**config.mk**
```make
export PLATFORM = ihp-sg13g2
export DESIGN_NAME = store_buffer_flat
export DESIGN_NICKNAME = d
export VERILOG_FILES = /design/src/rtl/store_buffer_if.sv /design/src/rtl/store_buffer.sv /design/src/flat_wrapper.sv
export SDC_FILE = /design/constraint.sdc
export NUM_CORES = 1
export LEC_CHECK = 0
export ABC_CLOCK_PERIOD_IN_PS = 3830
export BUFFER_PORTS_ARGS = -buffer_cell sg13g2_buf_2
export CAP_MARGIN = 20
export CORE_UTILIZATION = 63
export CTS_CLUSTER_SIZE = 4
export DETAILED_ROUTE_END_ITERATION = 6
export PLACE_DENSITY = 0.92
export SYNTH_ARGS = -nofsm -noshare
export SYNTH_HDL_FRONTEND = slang
export SYNTH_SLANG_ARGS = --single-unit
```
**constraint.sdc**
```tcl
create_clock -name clk -period 3.83 [get_ports clk]
set_input_delay 0.766 -clock clk [delete_from_list [all_inputs] [get_ports clk]]
set_output_delay 0.766 -clock clk [all_outputs]
set_load 0.1 [all_outputs]
```
**src/rtl/store_buffer_if.sv**
```systemverilog
// store_buffer_if
//   Bundles the store-buffer request, load-check and DM-drain signals.
//   master : pipeline / DM side (drives st_*, ld_*, dm_busy)
//   slave  : store_buffer (drives st_ready, ld_stall/hit/fwd_data, dm_*, count, empty)
// Parameter PTR_W sets the width of count (PTR_W+1 bits).
interface store_buffer_if #(
  parameter int PTR_W = 2
);
  // store request from MEM stage
  logic             st_valid;
  logic [31:0]      st_addr;
  logic [31:0]      st_data;
  logic [2:0]       st_op;
  logic [31:0]      st_pc;
  logic             st_ready;
  // load overlap check
  logic             ld_valid;
  logic [31:0]      ld_addr;
  logic [2:0]       ld_op;
  logic             ld_stall;
  logic             ld_hit;
  logic [31:0]      ld_fwd_data;
  // DM write port
  logic             dm_busy;
  logic             dm_wr;
  logic [31:0]      dm_addr;
  logic [31:0]      dm_wd;
  logic [2:0]       dm_op;
  logic [31:0]      dm_pc;
  // occupancy
  logic [PTR_W:0]   count;
  logic             empty;

  modport master (
    output st_valid, st_addr, st_data, st_op, st_pc,
    output ld_valid, ld_addr, ld_op,
    output dm_busy,
    input  st_ready, ld_stall, ld_hit, ld_fwd_data,
    input  dm_wr, dm_addr, dm_wd, dm_op, dm_pc,
    input  count, empty
  );

  modport slave (
    input  st_valid, st_addr, st_data, st_op, st_pc,
    input  ld_valid, ld_addr, ld_op,
    input  dm_busy,
    output st_ready, ld_stall, ld_hit, ld_fwd_data,
    output dm_wr, dm_addr, dm_wd, dm_op, dm_pc,
    output count, empty
  );
endinterface

```
**src/rtl/store_buffer.sv**
```systemverilog
// store_buffer
//   FIFO write buffer between the MEM-stage store path and DM. Accepts one
//   store per cycle, retires one per cycle into DM whenever DM is not serving
//   a load, and stalls loads that overlap a pending store.
// Ports:
//   clk   : rising-edge clock
//   reset : asynchronous, active-low reset (discards all pending stores)
//   sb    : store_buffer_if.slave (store request, load check, DM drain, count/empty)
// Parameters: DEPTH (power of two, >=2), PTR_W = log2(DEPTH).
// Build option: define SB_FWD_EN to forward fully covered loads from the
//   youngest overlapping entry instead of stalling them.
module store_buffer #(
  parameter int DEPTH = 4,
  parameter int PTR_W = 2
) (
  input  logic          clk,
  input  logic          reset,
  store_buffer_if.slave sb
);

  // Access-width codes shared with the pipeline's op encoding.
  localparam logic [2:0] OP_WORD = 3'd0;
  localparam logic [2:0] OP_HALF = 3'd1;
  localparam logic [2:0] OP_BITE = 3'd2;

  // Byte-lane mask of an access; zero for an unknown op.
  function automatic logic [3:0] byte_mask(input logic [2:0] op, input logic [1:0] a);
    case (op)
      OP_WORD: byte_mask = 4'b1111;
      OP_HALF: byte_mask = a[1] ? 4'b1100 : 4'b0011;
      OP_BITE: byte_mask = 4'b0001 << a;
      default: byte_mask = 4'b0000;
    endcase
  endfunction

  logic [31:0]      addr_q [DEPTH];
  logic [31:0]      addr_d [DEPTH];
  logic [31:0]      data_q [DEPTH];
  logic [31:0]      data_d [DEPTH];
  logic [31:0]      pc_q   [DEPTH];
  logic [31:0]      pc_d   [DEPTH];
  logic [2:0]       op_q   [DEPTH];
  logic [2:0]       op_d   [DEPTH];
  logic [3:0]       mask_q [DEPTH];
  logic [3:0]       mask_d [DEPTH];
  logic [DEPTH-1:0] valid_q, valid_d;
  logic [PTR_W-1:0] head_q, head_d;
  logic [PTR_W-1:0] tail_q, tail_d;
  logic [PTR_W:0]   count_q, count_d;

  logic [3:0]       st_mask;
  logic [3:0]       ld_mask;
  logic             is_empty;
  logic             push;
  logic             pop;
  logic [DEPTH-1:0] overlap_vec;
  logic             hit;

  assign st_mask  = byte_mask(sb.st_op, sb.st_addr[1:0]);
  assign ld_mask  = byte_mask(sb.ld_op, sb.ld_addr[1:0]);
  assign is_empty = (count_q == '0);

  // No bypass when full: a pop in the same cycle does not free a slot for the push.
  assign sb.st_ready = (count_q != (PTR_W+1)'(DEPTH));
  // Unknown ops are handshaken but never written.
  assign push = sb.st_valid && sb.st_ready && (st_mask != 4'b0000);
  assign pop  = !is_empty && !sb.dm_busy;

  assign sb.dm_wr   = pop;
  // Gating on the head valid bit keeps the DM bus at zero while empty or in reset.
  assign sb.dm_addr = valid_q[head_q] ? addr_q[head_q] : 32'h0;
  assign sb.dm_wd   = valid_q[head_q] ? data_q[head_q] : 32'h0;
  assign sb.dm_op   = valid_q[head_q] ? op_q[head_q]   : 3'h0;
  assign sb.dm_pc   = valid_q[head_q] ? pc_q[head_q]   : 32'h0;
  assign sb.count   = count_q;
  assign sb.empty   = is_empty;

  // Per-entry overlap; the entry draining this cycle is still valid here.
  for (genvar gi = 0; gi < DEPTH; gi++) begin : g_ovl
    assign overlap_vec[gi] = valid_q[gi]
                          && (addr_q[gi][31:2] == sb.ld_addr[31:2])
                          && ((mask_q[gi] & ld_mask) != 4'b0000);
  end

`ifdef SB_FWD_EN
  logic             fwd_found;
  logic [PTR_W-1:0] fwd_idx;
  logic [PTR_W-1:0] scan_idx;
  logic [31:0]      fwd_shifted;
  logic [31:0]      lane_bits;

  // Youngest overlapping entry: scan back from tail-1 with wrap.
  always_comb begin
    fwd_found = 1'b0;
    fwd_idx   = '0;
    scan_idx  = '0;
    for (int k = 0; k < DEPTH; k++) begin
      scan_idx = tail_q - PTR_W'(k + 1);
      if (!fwd_found && overlap_vec[scan_idx]) begin
        fwd_found = 1'b1;
        fwd_idx   = scan_idx;
      end
    end
  end

  always_comb begin
    case (op_q[fwd_idx])
      OP_HALF: fwd_shifted = {16'h0, data_q[fwd_idx][15:0]} << (addr_q[fwd_idx][1] ? 16 : 0);
      OP_BITE: fwd_shifted = {24'h0, data_q[fwd_idx][7:0]} << {addr_q[fwd_idx][1:0], 3'b000};
      default: fwd_shifted = data_q[fwd_idx];
    endcase
  end

  assign lane_bits = {{8{ld_mask[3]}}, {8{ld_mask[2]}}, {8{ld_mask[1]}}, {8{ld_mask[0]}}};
  // Only a full cover forwards; a partial cover must wait for DM.
  assign hit = sb.ld_valid && fwd_found && ((mask_q[fwd_idx] & ld_mask) == ld_mask);
  assign sb.ld_fwd_data = hit ? (fwd_shifted & lane_bits) : 32'h0;
`else
  assign hit            = 1'b0;
  assign sb.ld_fwd_data = 32'h0;
`endif

  assign sb.ld_hit   = hit;
  assign sb.ld_stall = sb.ld_valid && (overlap_vec != '0) && !hit;

  always_comb begin
    head_d  = head_q;
    tail_d  = tail_q;
    count_d = count_q;
    valid_d = valid_q;
    addr_d  = addr_q;
    data_d  = data_q;
    pc_d    = pc_q;
    op_d    = op_q;
    mask_d  = mask_q;
    if (pop) begin
      valid_d[head_q] = 1'b0;
      head_d          = head_q + PTR_W'(1);
    end
    // push never targets the head slot being popped: that would need a full buffer.
    if (push) begin
      valid_d[tail_q] = 1'b1;
      addr_d[tail_q]  = sb.st_addr;
      data_d[tail_q]  = sb.st_data;
      pc_d[tail_q]    = sb.st_pc;
      op_d[tail_q]    = sb.st_op;
      mask_d[tail_q]  = st_mask;
      tail_d          = tail_q + PTR_W'(1);
    end
    case ({push, pop})
      2'b10:   count_d = count_q + (PTR_W+1)'(1);
      2'b01:   count_d = count_q - (PTR_W+1)'(1);
      default: count_d = count_q;
    endcase
  end

  always_ff @(posedge clk or negedge reset) begin
    if (!reset) begin
      head_q  <= '0;
      tail_q  <= '0;
      count_q <= '0;
      valid_q <= '0;
    end else begin
      head_q  <= head_d;
      tail_q  <= tail_d;
      count_q <= count_d;
      valid_q <= valid_d;
    end
  end

  // Payload needs no reset: every read is qualified by its valid bit.
  always_ff @(posedge clk) begin
    addr_q <= addr_d;
    data_q <= data_d;
    pc_q   <= pc_d;
    op_q   <= op_d;
    mask_q <= mask_d;
  end

endmodule

```
**src/flat_wrapper.sv**
```systemverilog
// flat-port wrapper written by rule: the top's interface ports become plain ports
module store_buffer_flat 
#(
  parameter int DEPTH = 4,
  parameter int PTR_W = 2
)
  (clk, reset, sb_st_valid, sb_st_addr, sb_st_data, sb_st_op, sb_st_pc, sb_ld_valid, sb_ld_addr, sb_ld_op, sb_dm_busy, sb_st_ready, sb_ld_stall, sb_ld_hit, sb_ld_fwd_data, sb_dm_wr, sb_dm_addr, sb_dm_wd, sb_dm_op, sb_dm_pc, sb_count, sb_empty);
  store_buffer_if #(.PTR_W(PTR_W)) sb_i ();
  input  logic clk;
  input  logic reset;
  input wire logic [$bits(sb_i.st_valid)-1:0] sb_st_valid;
  input wire logic [$bits(sb_i.st_addr)-1:0] sb_st_addr;
  input wire logic [$bits(sb_i.st_data)-1:0] sb_st_data;
  input wire logic [$bits(sb_i.st_op)-1:0] sb_st_op;
  input wire logic [$bits(sb_i.st_pc)-1:0] sb_st_pc;
  input wire logic [$bits(sb_i.ld_valid)-1:0] sb_ld_valid;
  input wire logic [$bits(sb_i.ld_addr)-1:0] sb_ld_addr;
  input wire logic [$bits(sb_i.ld_op)-1:0] sb_ld_op;
  input wire logic [$bits(sb_i.dm_busy)-1:0] sb_dm_busy;
  output wire logic [$bits(sb_i.st_ready)-1:0] sb_st_ready;
  output wire logic [$bits(sb_i.ld_stall)-1:0] sb_ld_stall;
  output wire logic [$bits(sb_i.ld_hit)-1:0] sb_ld_hit;
  output wire logic [$bits(sb_i.ld_fwd_data)-1:0] sb_ld_fwd_data;
  output wire logic [$bits(sb_i.dm_wr)-1:0] sb_dm_wr;
  output wire logic [$bits(sb_i.dm_addr)-1:0] sb_dm_addr;
  output wire logic [$bits(sb_i.dm_wd)-1:0] sb_dm_wd;
  output wire logic [$bits(sb_i.dm_op)-1:0] sb_dm_op;
  output wire logic [$bits(sb_i.dm_pc)-1:0] sb_dm_pc;
  output wire logic [$bits(sb_i.count)-1:0] sb_count;
  output wire logic [$bits(sb_i.empty)-1:0] sb_empty;
  assign sb_i.st_valid = sb_st_valid;
  assign sb_i.st_addr = sb_st_addr;
  assign sb_i.st_data = sb_st_data;
  assign sb_i.st_op = sb_st_op;
  assign sb_i.st_pc = sb_st_pc;
  assign sb_i.ld_valid = sb_ld_valid;
  assign sb_i.ld_addr = sb_ld_addr;
  assign sb_i.ld_op = sb_ld_op;
  assign sb_i.dm_busy = sb_dm_busy;
  assign sb_st_ready = sb_i.st_ready;
  assign sb_ld_stall = sb_i.ld_stall;
  assign sb_ld_hit = sb_i.ld_hit;
  assign sb_ld_fwd_data = sb_i.ld_fwd_data;
  assign sb_dm_wr = sb_i.dm_wr;
  assign sb_dm_addr = sb_i.dm_addr;
  assign sb_dm_wd = sb_i.dm_wd;
  assign sb_dm_op = sb_i.dm_op;
  assign sb_dm_pc = sb_i.dm_pc;
  assign sb_count = sb_i.count;
  assign sb_empty = sb_i.empty;
  store_buffer #(.DEPTH(DEPTH), .PTR_W(PTR_W)) u_core (.clk(clk), .reset(reset), .sb(sb_i));
endmodule
```
# == After elaboration in Yosys (flattened, before gate mapping) ==
# Cells that the tools add are included.
# word_totals
word_cells,124
output_inout_bits,139
ff_bits,423
# op_classes
order_cmp,7
n_mux,40
bitwise_logic,9
n_eq_ne,11
reduce_logical,27
n_addsub,4
shifts,2
# op_table
op,n
$bwmux 128,3
$mux 32,10
$bmux 32 s2,3
$eq 30x30->1,4
$demux 32 s2,1
$pmux 4 s3,2
$reduce_bool 4->1,6
$and 4x4->4,5
$mux 4,5
$bwmux 16,1
$logic_and 1x1->1,15
$bwmux 12,1
$mux 3,4
$logic_not 3->1,3
$demux 4 s2,1
$shl 1x2->4 const A,2
$bmux 3 s2,1
$demux 3 s2,1
$eq 3x1->1 const B,2
$eq 3x2->1 const B,2
$ge 3x3->1 const B,2
$lt 2x3->1 const B,2
$not 2->3,2
$pmux 3 s2,1
other kinds (15),21

# == Logic depth before layout (Yosys ltp) ==
# Gate-level depths: netlist of the first run.
# logic_depth
depth_word,9
depth_mapped,10
ltp_nobuf,6

# == Least setup slack after synthesis of the first run ==
# Ideal clock, no wire load.
# synth_timing
path_kind,input to output
startpoint,in sb_ld_addr[24]
endpoint,out sb_ld_stall
cell_stages,7
required_ns,3.064
setup_slack_ns,0.913
t_arrival_ns,2.151
path_cell_list,buf_1 -> xor2_1 -> nor4_1 -> nand4_1 -> nor4_1 -> a22oi_1 -> a21oi_1
# synth_between
elab_chain_len,5
word_cells_on_any_way,14
cone_classes,eq/ne: 4; reduce/logical: 10
# synth_rtl
element,line_no,rtl
start: declaration,flat_wrapper.sv:17,input wire logic [$bits(sb_i.ld_addr)-1:0] sb_ld_addr;
$eq 30x30->1,store_buffer.sv:81,&& (addr_q[gi][31:2] == sb.ld_addr[31:2])
$logic_and 1x1->1,store_buffer.sv:81,
$logic_and 1x1->1,store_buffer.sv:82,&& ((mask_q[gi] & ld_mask) != 4'b0000);
$reduce_bool 4->1 (*),store_buffer.sv:124,assign sb.ld_stall = sb.ld_valid && (overlap_vec != '0) && !hit;
$logic_and 1x1->1 (*),store_buffer.sv:124,
end: declaration,flat_wrapper.sv:21,output wire logic [$bits(sb_i.ld_stall)-1:0] sb_ld_stall;
# Mark *: on every way between the ends. The rest lies on a longest branch, timed or not.

# == Worst setup path in the final report of the first run ==
# layout_timing
startpoint,in sb_ld_addr[23]
endpoint,out sb_ld_stall
# Same word-level chain as after synthesis.

==> metrics.md, run 1 <==
| Metric | Value |
|---|---|
| Final critical path time including I/O delays and setup | `3230 ps` |
| Worst-case clock buffer depth | `3` |
| CP Class | `in2out` |
| Antenna diodes | `0` |
| IO Port Bufs | `244` |
| Slowest cell on crit path | `nor4_1` |
| Leak | `1260 nW` |
| Final Cell Area | `0.0481 mm^2` |
| Core ar. | `0.0606 mm^2` |
| Final Cycle Share | `about 84%` |
| Initial antenna violation count | `0` |
| Launching point of the worst reg2reg path | `u_core.sb.count[0]` |
| RD Place Congestion | `around 0.53` |
| Detailed-route via count | `between 10000 and 15000` |
| CP top delay family | `simple AND/OR/NAND/NOR gates` |
| Crit-path cells | `buf_2 -> xor2_1 -> nor4_1 -> nand4_1 -> nor4_1 -> a22oi_1 -> a21oi_1 -> buf_2` |
| Die Ht | `282 um` |
| Gr ovfl total | `0` |
| Die W | `roughly 280 um` |
| Area after DPL | `0.0423 mm^2` |
| Largest net degree at the start of global routing | `17` |
| Die area | `approximately 0.08 mm^2` |
| Failing checks | `fanout limit` |
| Routed WL per cell | `34.7 um` |
| Share of cells above drive strength 1 | `16.8%` |
| Row count | `65` |
| CP Max Fanout | `4` |
| Critical Path Source Type | `input port` |
| Crit end category | `output pin` |
| Worst slew margin | `76.5%` |
| Fmax | `310 MHz` |
| Drt first pass iters | `5` |
| Starting density of the core | `63.5%` |
| Slew Limit Fails | `0` |
| First-pass GRT wire length | `about 120 mm` |
| CTS Sinks | `423` |
| Buf/Inv on CP | `2` |
| Sequential-to-total area share from yosys stat | `between 50 and 60%` |
| DRT antenna net count | `0` |
| Unique masters post-synth | `35` |
| Post-Syn Instances | `1482` |
| Post-Syn Area per Cell | `roughly 26 um^2` |
| Cts hold-fix bufs | `0` |
| Post-CTS resize count | `0` |
| Via/cell ratio | `around 6.1` |
| Area grow syn2layout | `25.1%` |
| Hold WS | `271 ps` |
| Synthesized flop and latch total | `423` |
| Setup Viol. Count Final | `0` |
| Most frequent cells in the layout | `dfrbpq_1 (423), tiehi (412), mux2_1 (392)` |
| Well Taps | `0` |
| CTS Buf Count | `123` |
| Clock root cell | `buf_8` |
| DP HPWL | `57.3 mm` |
| Total GRT Usage | `12.6%` |
| Min-Delay Startpoint | `u_core.op_q[5]` |
| Worst setup path startpoint | `sb_ld_addr[23]` |
| Outcome | `finished, violations left` |
| Worst min-delay path class | `reg2reg` |
| Post-route DRC | `0` |
| Skew-Pair Late Insertion Delay | `~420 ps` |
| Final hold viol count | `0` |
| Peak VDD IR | `slightly above 10000 uV` |
| Worst path max stage delay | `about 300 ps` |
| Yosys warns | `1` |
| Worst slew pin tran | `a little under 600 ps` |
| Top Ports | `278` |
| Initial drt markers | `866` |
| Setup Buffers After CTS | `0` |
| H-tree depth | `4` |
| Worst EP arrival | `2460 ps` |
| Total length of routed wires | `77.9 mm` |
| Synthesized cell area | `roughly 0.038 mm^2` |
| Pins over their fanout limit | `1` |
| Nets | `2382` |
| Leading cell type in the layout, fill and taps excluded | `dfrbpq_1` |
| Fillers | `1939` |
| CTS tree | `done` |
| Area of the multi-input gates | `roughly 0.015 mm^2` |
| RSZ-0062 raised after global routing | `no` |
| Final TNS setup | `0 ps` |
| Reg clk slew, reported paths | `20 ps` |
| Register area | `0.0207 mm^2` |
| Pwr dens | `510 mW/mm^2` |
| MaxCap Viol Count | `0` |
| Vias in the first global route | `14800` |
| Worst path required time | `3060 ps` |
| Worst clock skew | `11.4 ps` |
[metal layers]
| layer | vias to the layer above | global-route usage (%) | routed length (um) |
|---|---|---|---|
| Metal5 | - | 0 | 9 |
| Metal4 | 2 | 0.411 | 2560 |
| Metal3 | 354 | 18.4 | 31900 |
| Metal2 | 6492 | 33.2 | 43400 |
| Metal1 | 6780 | - | - |
[final cells by class]
type | count | share of cell area (%)
Clock buffer | 129 | 12.1
Sequential cell | 423 | 43.1
Tie cell | 445 | 6.71
Multi-Input combinational cell | 878 | 31.6
Timing Repair Buffer | 364 | 6.41
Inverter | 8 | 0.0905
Clock inverter | 1 | 0.0113
[report_power, final]
part | switching, mW | internal [mW]
Sequential | 1.02 | 8.93
Combinational | 4.64 | 3.32
Clock | 1.77 | 4.84
[state kept, by name (all words and copies together), names as in the netlist]
register and flops:
u_core.head_q 2, u_core.valid_q 4, u_core.mask_q 16, u_core.sb.count 3, u_core.tail_q 2, u_core.op_q 12, u_core.pc_q 128, u_core.data_q 128
u_core.addr_q 128
[path summary, 6_finish.rpt]
path	endpoint	slack, ps	depth (start not counted)
min in group asynchronous	u_core.tail_q[1]	600	1
max	sb_ld_stall	600	8
max reg2reg	u_core.addr_q[45]	1460	8
min reg2reg	u_core.op_q[5]	270	1
max in group asynchronous	u_core.head_q[0]	2970	2
min	u_core.op_q[5]	270	1
[metrics by stage]
stage / worst slack, ps / utilization [%] / total power [mW] / cells
after floorplan: 913 / - / 16.1 / 1925
after global placement: 715 / 69.8 / 17.6 / 2118
after detailed placement: 702 / 69.8 / 17.8 / 2118
after CTS: 576 / 79.4 / 24.5 / 2248
after global routing: 458 / 79.4 / 25.3 / 2248
final: 600 / 79.4 / 24.5 / 2248
[cell families (layout without fill, tap and decap cells)]
group | after synthesis | count (layout) | synth area share (%)
DFF | 423 | 423 | 53.9
other | 2 | 445 | 0.0377
AOI/OAI and AO/OA | 44 | 44 | 1.10
xor gates and xnor gates | 127 | 127 | 4.79
and+or+nand+nor | 215 | 215 | 5.25
muxes | 492 | 492 | 28.4
buffers and inverters | 179 | 502 | 6.56
[cells in the mapped netlist, drive strengths merged]
cell type	n	share of area, %
dfrbpq	423	54
a21o	1	0.033
nand2	25	0.49
xnor2	57	2.2
nand3	8	0.19
inv	8	0.11
nor2	6	0.12
mux4	100	9.9
a221oi	2	0.075
nor3	1	0.024
nor4	21	0.59
nand3b	5	0.17
nand2b	12	0.30
tiehi	1	0.019
o21ai	28	0.66
mux2	392	18
or3	1	0.033
tielo	1	0.019
a21oi	7	0.17
or2	3	0.071
nor2b	11	0.27
xor2	70	2.6
nand4	16	0.45
buf	171	6.5
a22oi	6	0.17
and4	3	0.11
and2	103	2.4
[worst reg2reg max path, stage delays in order, from the launching register on]
cell and delay, ps:
dfrbpq_1 260, nor2_2 100, a221oi_1 500, nor2b_2 260
nand2_2 240, buf_1 230, buf_1 250, buf_1 230
mux2_1 180
Note: power is estimated with default switching activity, not from simulation.
==> inputs of run 2 (changes only) <==
Settings changed: ABC_CLOCK_PERIOD_IN_PS 3830 to 2700, CORE_UTILIZATION 63 to 53, PLACE_DENSITY 0.92 to 0.83.
Clock period 3.83 ns to 2.7 ns, I/O delays scaled along.
==> run 2 against run 1 <==
The run still ends with fanout limit unresolved. Sequential power increased by 42%. Via count decreased by 1.9%. Routed wire length increased by 1.5%. Sequential share of layout area decreased by 2.6 points. Non-clock buffer count increased by 20. First-iteration DRC count decreased by 17%. Clock skew decreased by 4.2 ps. Die area increased by 16%. Setup slack got worse by 440 ps. Design area increased by 6.4%. Clock power increased by 42%. Global-route usage decreased by 1.5 points.
==> metrics.md, run 2 (synthesis gave the netlist of run 1 again) <==
| Metric | Value |
|---|---|
| Gr ovfl total | `0 (unchanged)` |
| Outcome | `finished, violations left (unchanged)` |
| Cts hold-fix bufs | `0 (unchanged)` |
| Routed WL per cell | `34.9 um (was 34.7 um)` |
| Placed cells | `2138 (was 2118)` |
| Final TNS setup | `0 ps (unchanged)` |
| Top Ports | `278 (unchanged)` |
| Nets | `2402 (was 2382)` |
| Starting density of the core | `54.1% (was 63.5%)` |
| CTS Buf Count | `123 (unchanged)` |
| H-tree depth | `4 (unchanged)` |
| Drt first pass iters | `5 (unchanged)` |
| RD Place Congestion | `0.552 (was 0.529)` |
| Well Taps | `0 (unchanged)` |
| CTS Sinks | `423 (unchanged)` |
| Final critical path time including I/O delays and setup | `2540 ps` |
| CTS tree | `done (unchanged)` |
| Detailed-route via count | `13400 (was 13600)` |
| Initial antenna violation count | `0 (unchanged)` |
| DP HPWL | `59.4 mm (was 57.3 mm)` |
| Share of cells above drive strength 1 | `18.1% (was 16.8%)` |
| Sequential Power Share | `37.5% (was 40.6%)` |
| Worst slew margin | `80.9% (was 76.5%)` |
| Peak VDD IR | `11800 uV (was 10200 uV)` |
| Switching power | `10.9 mW (was 7.43 mW)` |
| Worst slew pin tran | `478 ps (was 589 ps)` |
| Worst-case clock buffer depth | `3 (unchanged)` |
| Worst path required time | `2160 ps (was 3060 ps)` |
| Setup Viol. Count Final | `0 (unchanged)` |
| Final Cycle Share | `94.0%` |
| Worst path max stage delay | `400 ps (was 300 ps)` |
| Post-route DRC | `0 (unchanged)` |
| Power share of the combinational group | `37.6% (was 32.5%)` |
| Crit-path cells | `buf_2 -> buf_1 -> mux4_1 -> and2_1 -> buf_2 (was buf_2 -> xor2_1 -> nor4_1 -> nand4_1 -> nor4_1 -> a22oi_1 -> a21oi_1 -> buf_2)` |
| Antenna diodes | `0 (unchanged)` |
| Post-CTS resize count | `0 (unchanged)` |
| IO Port Bufs | `244 (unchanged)` |
| Pwr dens | `736 mW/mm^2 (was 510 mW/mm^2)` |
| CP Max Fanout | `8 (was 4)` |
| Vias in the first global route | `14800 (about the same)` |
| Total length of routed wires | `79.1 mm (was 77.9 mm)` |
| Crit end category | `output pin (unchanged)` |
| Clock Power Share | `24.9% (was 27.0%)` |
| Biggest regs | `u_core.addr_q x128, u_core.data_q x128, u_core.pc_q x128 (unchanged)` |
| Buf/Inv on CP | `3 (was 2)` |
| DRT antenna net count | `0 (unchanged)` |
| Total GRT Usage | `11.1% (was 12.6%)` |
| Die area | `0.0927 mm^2 (was 0.0796 mm^2)` |
| Leading cell type in the layout, fill and taps excluded | `dfrbpq_1 (unchanged)` |
| MaxCap Viol Count | `0 (unchanged)` |
| Via/cell ratio | `5.90 (was 6.06)` |
| Worst min-delay path class | `reg2reg (unchanged)` |
| Setup Buffers After CTS | `0 (unchanged)` |
| Switching Fraction | `29.0% (was 30.3%)` |
| Clock root cell | `buf_8 (unchanged)` |
| Worst EP arrival | `2000 ps (was 2460 ps)` |
| Die Ht | `304 um (was 282 um)` |
| Die W | `304 um (was 282 um)` |
| Row count | `70 (was 65)` |
| Area grow syn2layout | `33.1% (was 25.1%)` |
| Fmax | `~400 MHz` |
| Leak | `1820 nW (was 1260 nW)` |
| Slew Limit Fails | `0 (unchanged)` |
| Worst clock skew | `7.20 ps (was 11.4 ps)` |
| Slowest cell on crit path | `buf_1 (was nor4_1)` |
| Most used cell, CP | `buf_2` |
| Most frequent cells in the layout | `dfrbpq_1 (423), tiehi (412), mux2_1 (392) (unchanged)` |
| Critical Path Source Type | `flip-flop (was input port)` |
| Skew-Pair Late Insertion Delay | `420 ps (about the same)` |
| Core ar. | `0.0711 mm^2 (was 0.0606 mm^2)` |
| Failing checks | `fanout limit (unchanged)` |
| Int Pwr | `26.7 mW (was 17.1 mW)` |
| Fin cells | `2268 (was 2248)` |
| CP top delay family | `buffers and inverters (was simple AND/OR/NAND/NOR gates)` |
| First-pass GRT wire length | `119 mm (was 117 mm)` |
| RSZ-0062 raised after global routing | `no (unchanged)` |
| Final hold viol count | `0 (unchanged)` |
| CP Class | `reg2out (was in2out)` |
| Hold WS | `268 ps (was 271 ps)` |
| Pins over their fanout limit | `1 (unchanged)` |
| Largest net degree at the start of global routing | `17 (unchanged)` |
| Reg clk slew, reported paths | `20 ps (about the same)` |
| Initial drt markers | `716 (was 866)` |
| Fin util | `72.0% (was 79.4%)` |
[run 2: final timing paths]
kind	end	slack [ps]	startpoint	cells after the start
min reg2reg	u_core.op_q[5]	270	u_core.op_q[5]	1
min in group asynchronous	u_core.sb.count[0]	330	reset	1
max	sb_dm_wd[8]	160	u_core.head_q[1]	5
min	u_core.op_q[5]	270	u_core.op_q[5]	1
max reg2reg	u_core.pc_q[122]	790	u_core.sb.count[0]	7
max in group asynchronous	u_core.valid_q[2]	2060	reset	2
[run 2: layout make-up]
cell class	instances	area, um^2
inverters	8	43.5
flip-flops and latches	423	20700
clock inverters	1	5.44
tie cells	445	3230
fillers	2636	19900
clock buffers	129	5830
multi-input cells	878	15200
repair buffers	384	6160
[run 2: power by group through the flow]
stage                     Combinational [mW]  Sequential, mW  Clock [mW]
after global placement                  13.9            14.0           0
after CTS                               14.2            14.1        9.41
final                                   14.2            14.1        9.37
after floorplan                         9.27            13.6           0
after detailed placement                14.1            14.1           0
after global routing                    14.8            14.4        9.68
[run 2: per-stage QoR]
| stage | setup slack, ps | total power [mW] | area (um^2) |
|---|---|---|---|
| after detailed placement | 106 | 28.2 | 45400 |
| after floorplan | 127 | 22.8 | 41700 |
| after global placement | 101 | 27.9 | 45400 |
| after CTS | 24.0 | 37.8 | 51200 |
| after global routing | 7.40 | 38.8 | 51200 |
| final | 161 | 37.7 | 51200 |
[run 2: metal layers]
| metal | share of wire (%) | vias up | GRT usage, % | routed length, um |
|---|---|---|---|---|
| Metal5 | 0.030 | - | 0 | 24 |
| Metal4 | 2.8 | 5 | 0.490 | 2210 |
| Metal3 | 42 | 236 | 16.6 | 32800 |
| Metal2 | 56 | 6285 | 28.6 | 44000 |
| Metal1 | - | 6845 | - | - |
==> inputs of run 3 (changes only) <==
Settings changed: GPL_TIMING_DRIVEN set to 0, RECOVER_POWER set to 100.
==> run 3 against run 2 <==
The run still ends with fanout limit unresolved. Setup slack got worse by 33 ps. Power shrank 6.8%. Cell count is 3.4% higher. Via count up 2.2%. Routed wire length is 6.6% higher. Fmax is 1.3% lower. First-iteration DRC count up 0.42%. Flip-flop and latch count is the same. Critical endpoint is now sb_ld_stall.
==> metrics.md, run 3 (synthesis gave the netlist of run 1 again) <==
| Metric | Value |
|---|---|
| Outcome | `finished, violations left (unchanged)` |
| Failing checks | `fanout limit (unchanged)` |
| R2R cell count | `12 (was 7)` |
| Sequential Power Share | `39.8% (was 37.5%)` |
| Routed WL per cell | `36.0 um (was 34.9 um)` |
| Launching point of the worst reg2reg path | `u_core.sb.count[1] (was u_core.sb.count[0])` |
| Reg clk slew, reported paths | `20 ps (about the same)` |
| CP Max Fanout | `4 (was 8)` |
| Most frequent cells in the layout | `dfrbpq_1 (423), tiehi (412), mux2_1 (392) (unchanged)` |
| Worst-case clock buffer depth | `3 (unchanged)` |
| Placed cells | `2213 (was 2138)` |
| DP HPWL | `64.7 mm (was 59.4 mm)` |
| Detailed-route via count | `13700 (was 13400)` |
| MaxCap Viol Count | `0 (unchanged)` |
| CP Class | `in2out (was reg2out)` |
| Drt first pass iters | `4 (was 5)` |
| Area grow syn2layout | `27.6% (was 33.1%)` |
| Fin cells | `2344 (was 2268)` |
| Worst setup margin | `128 ps (was 161 ps)` |
| Fillers | `2933 (was 2636)` |
| Crit end category | `output pin (unchanged)` |
| Biggest regs | `u_core.addr_q x128, u_core.data_q x128, u_core.pc_q x128 (unchanged)` |
| Critical Path Source Type | `input port (was flip-flop)` |
| Pins over their fanout limit | `2 (was 1)` |
| Clock Power Share | `26.8% (was 24.9%)` |
| Leading cell type in the layout, fill and taps excluded | `dfrbpq_1 (unchanged)` |
| Reg2reg end | `u_core.data_q[94] (was u_core.pc_q[122])` |
| Vias in the first global route | `14900 (was 14800)` |
| RSZ-0062 raised after global routing | `no (unchanged)` |
| Worst min-delay path class | `reg2reg (unchanged)` |
| Post-route DRC | `0 (unchanged)` |
| DRT antenna net count | `0 (unchanged)` |
| Peak VDD IR | `16600 uV (was 11800 uV)` |
| Worst path required time | `2160 ps (about the same)` |
| Well Taps | `0 (unchanged)` |
| Fmax | `389 MHz (was 394 MHz)` |
| Die Ht | `304 um (unchanged)` |
| Power share of the combinational group | `33.4% (was 37.6%)` |
| Pwr dens | `715 mW/mm^2 (was 736 mW/mm^2)` |
| Die W | `304 um (unchanged)` |
| IO Port Bufs | `207 (was 244)` |
| Share of cells above drive strength 1 | `15.6% (was 18.1%)` |
| Initial antenna violation count | `1 (was 0)` |
| Starting density of the core | `54.1% (unchanged)` |
| Slew Limit Fails | `0 (unchanged)` |
| Final hold viol count | `0 (unchanged)` |
| Cts hold-fix bufs | `0 (unchanged)` |
| Final TNS setup | `0 ps (unchanged)` |
| CTS tree | `done (unchanged)` |
| Top Ports | `278 (unchanged)` |
| Worst slew margin | `81.6% (was 80.9%)` |
| Int Pwr | `24.4 mW (was 26.7 mW)` |
| Largest net degree at the start of global routing | `17 (unchanged)` |
| Min-Delay Startpoint | `u_core.op_q[5] (unchanged)` |
| Initial drt markers | `719 (was 716)` |
| Worst EP arrival | `2030 ps (was 2000 ps)` |
| Setup Viol. Count Final | `0 (unchanged)` |
| Hold WS | `271 ps (was 268 ps)` |
| RD Place Congestion | `0.540 (was 0.552)` |
| CP endpoint | `sb_ld_stall (was sb_dm_wd[8])` |
| Worst clock skew | `5.01 ps (was 7.20 ps)` |
| Total length of routed wires | `84.3 mm (was 79.1 mm)` |
| Nets | `2477 (was 2402)` |
| Post-place setup slack | `-21.8 ps (was 106 ps)` |
| Die area | `0.0927 mm^2 (unchanged)` |
| Skew-Pair Late Insertion Delay | `420 ps (about the same)` |
| Core ar. | `0.0711 mm^2 (unchanged)` |
| Clock root cell | `buf_8 (unchanged)` |
| R2r setup slk | `330 ps (was 790 ps)` |
| Gr ovfl total | `0 (unchanged)` |
| Worst slew pin tran | `462 ps (was 478 ps)` |
| Via/cell ratio | `5.83 (was 5.90)` |
| First-pass GRT wire length | `123 mm (was 119 mm)` |
| Final critical path time including I/O delays and setup | `2570 ps (was 2540 ps)` |
| Final Cycle Share | `95.3% (was 94.0%)` |
| Switching power | `10.7 mW (was 10.9 mW)` |
| Total GRT Usage | `11.8% (was 11.1%)` |
| Switching Fraction | `30.5% (was 29.0%)` |
| H-tree depth | `4 (unchanged)` |
| CTS Buf Count | `123 (unchanged)` |
| Hold depth | `1 (unchanged)` |
| Row count | `70 (unchanged)` |
| Leak | `1830 nW (was 1820 nW)` |
| Worst setup path startpoint | `sb_ld_addr[30] (was u_core.head_q[1])` |
| CTS Sinks | `423 (unchanged)` |
## run 3: worst min path at each step
stage / slack (ps) / to
3_3_place_gp: 260 / u_core.op_q[11]
6_report: 270 / u_core.op_q[5]
2_1_floorplan: 250 / u_core.op_q[8]
5_1_grt: 270 / u_core.pc_q[16]
3_5_place_dp: 270 / u_core.op_q[8]
4_1_cts: 260 / u_core.pc_q[54]
## run 3: final cells by class
| cell class | count | area, um^2 | share of cell area (%) |
|---|---|---|---|
| Antenna cell | 1 | 5.44 | 0.0111 |
| Buffer | 171 | 1490 | 3.03 |
| Clock buffer | 129 | 5830 | 11.9 |
| Clock inverter | 1 | 5.44 | 0.0111 |
| Inverter | 8 | 43.5 | 0.0887 |
| Multi-Input combinational cell | 878 | 15300 | 31.1 |
| Sequential cell | 423 | 20700 | 42.2 |
| Tie cell | 445 | 3230 | 6.58 |
| Timing Repair Buffer | 288 | 2520 | 5.14 |
## run 3: timing repair
item                                    in CTS  in global routing
gates resized for setup                     17                 13
cloned                                       0                  0
endpoints found under the setup margin      89                 40
pin swaps                                    0                  1
setup buffers                                0                  0
## run 3: stage by stage
step                      area [um^2]  power [mW]  util [%]
after detailed placement        44200        25.8      62.1
final                           49100        35.1      69.0
after global placement          43600        25.3      61.3
after CTS                       50000        35.3      70.4
after global routing            49100        36.3      69.0
after floorplan                 41700        22.8         -
## run 3: power groups by stage
stage                     registers [mW]  clock network, mW  logic, mW
after floorplan                     13.6                  0       9.27
after global placement              13.9                  0       11.4
after detailed placement            14.0                  0       11.8
after CTS                           14.0               9.41       11.9
after global routing                14.2               9.70       12.4
final                               14.0               9.40       11.7
## run 3: critical path: stages
cell,delay (ps)
buf_1,130
xor2_1,200
nor4_1,270
nand4_1,230
nor4_2,200
a22oi_1,140
a21oi_1,120
buf_4,200
## run 3: layer usage
metal | track usage, % | up-vias | wire length [um]
Metal1 | - | 6990 | -
Metal2 | 29.6 | 6435 | 46100
Metal3 | 18.3 | 246 | 36100
Metal4 | 0.339 | 0 | 2150
Metal5 | 0 | - | 0
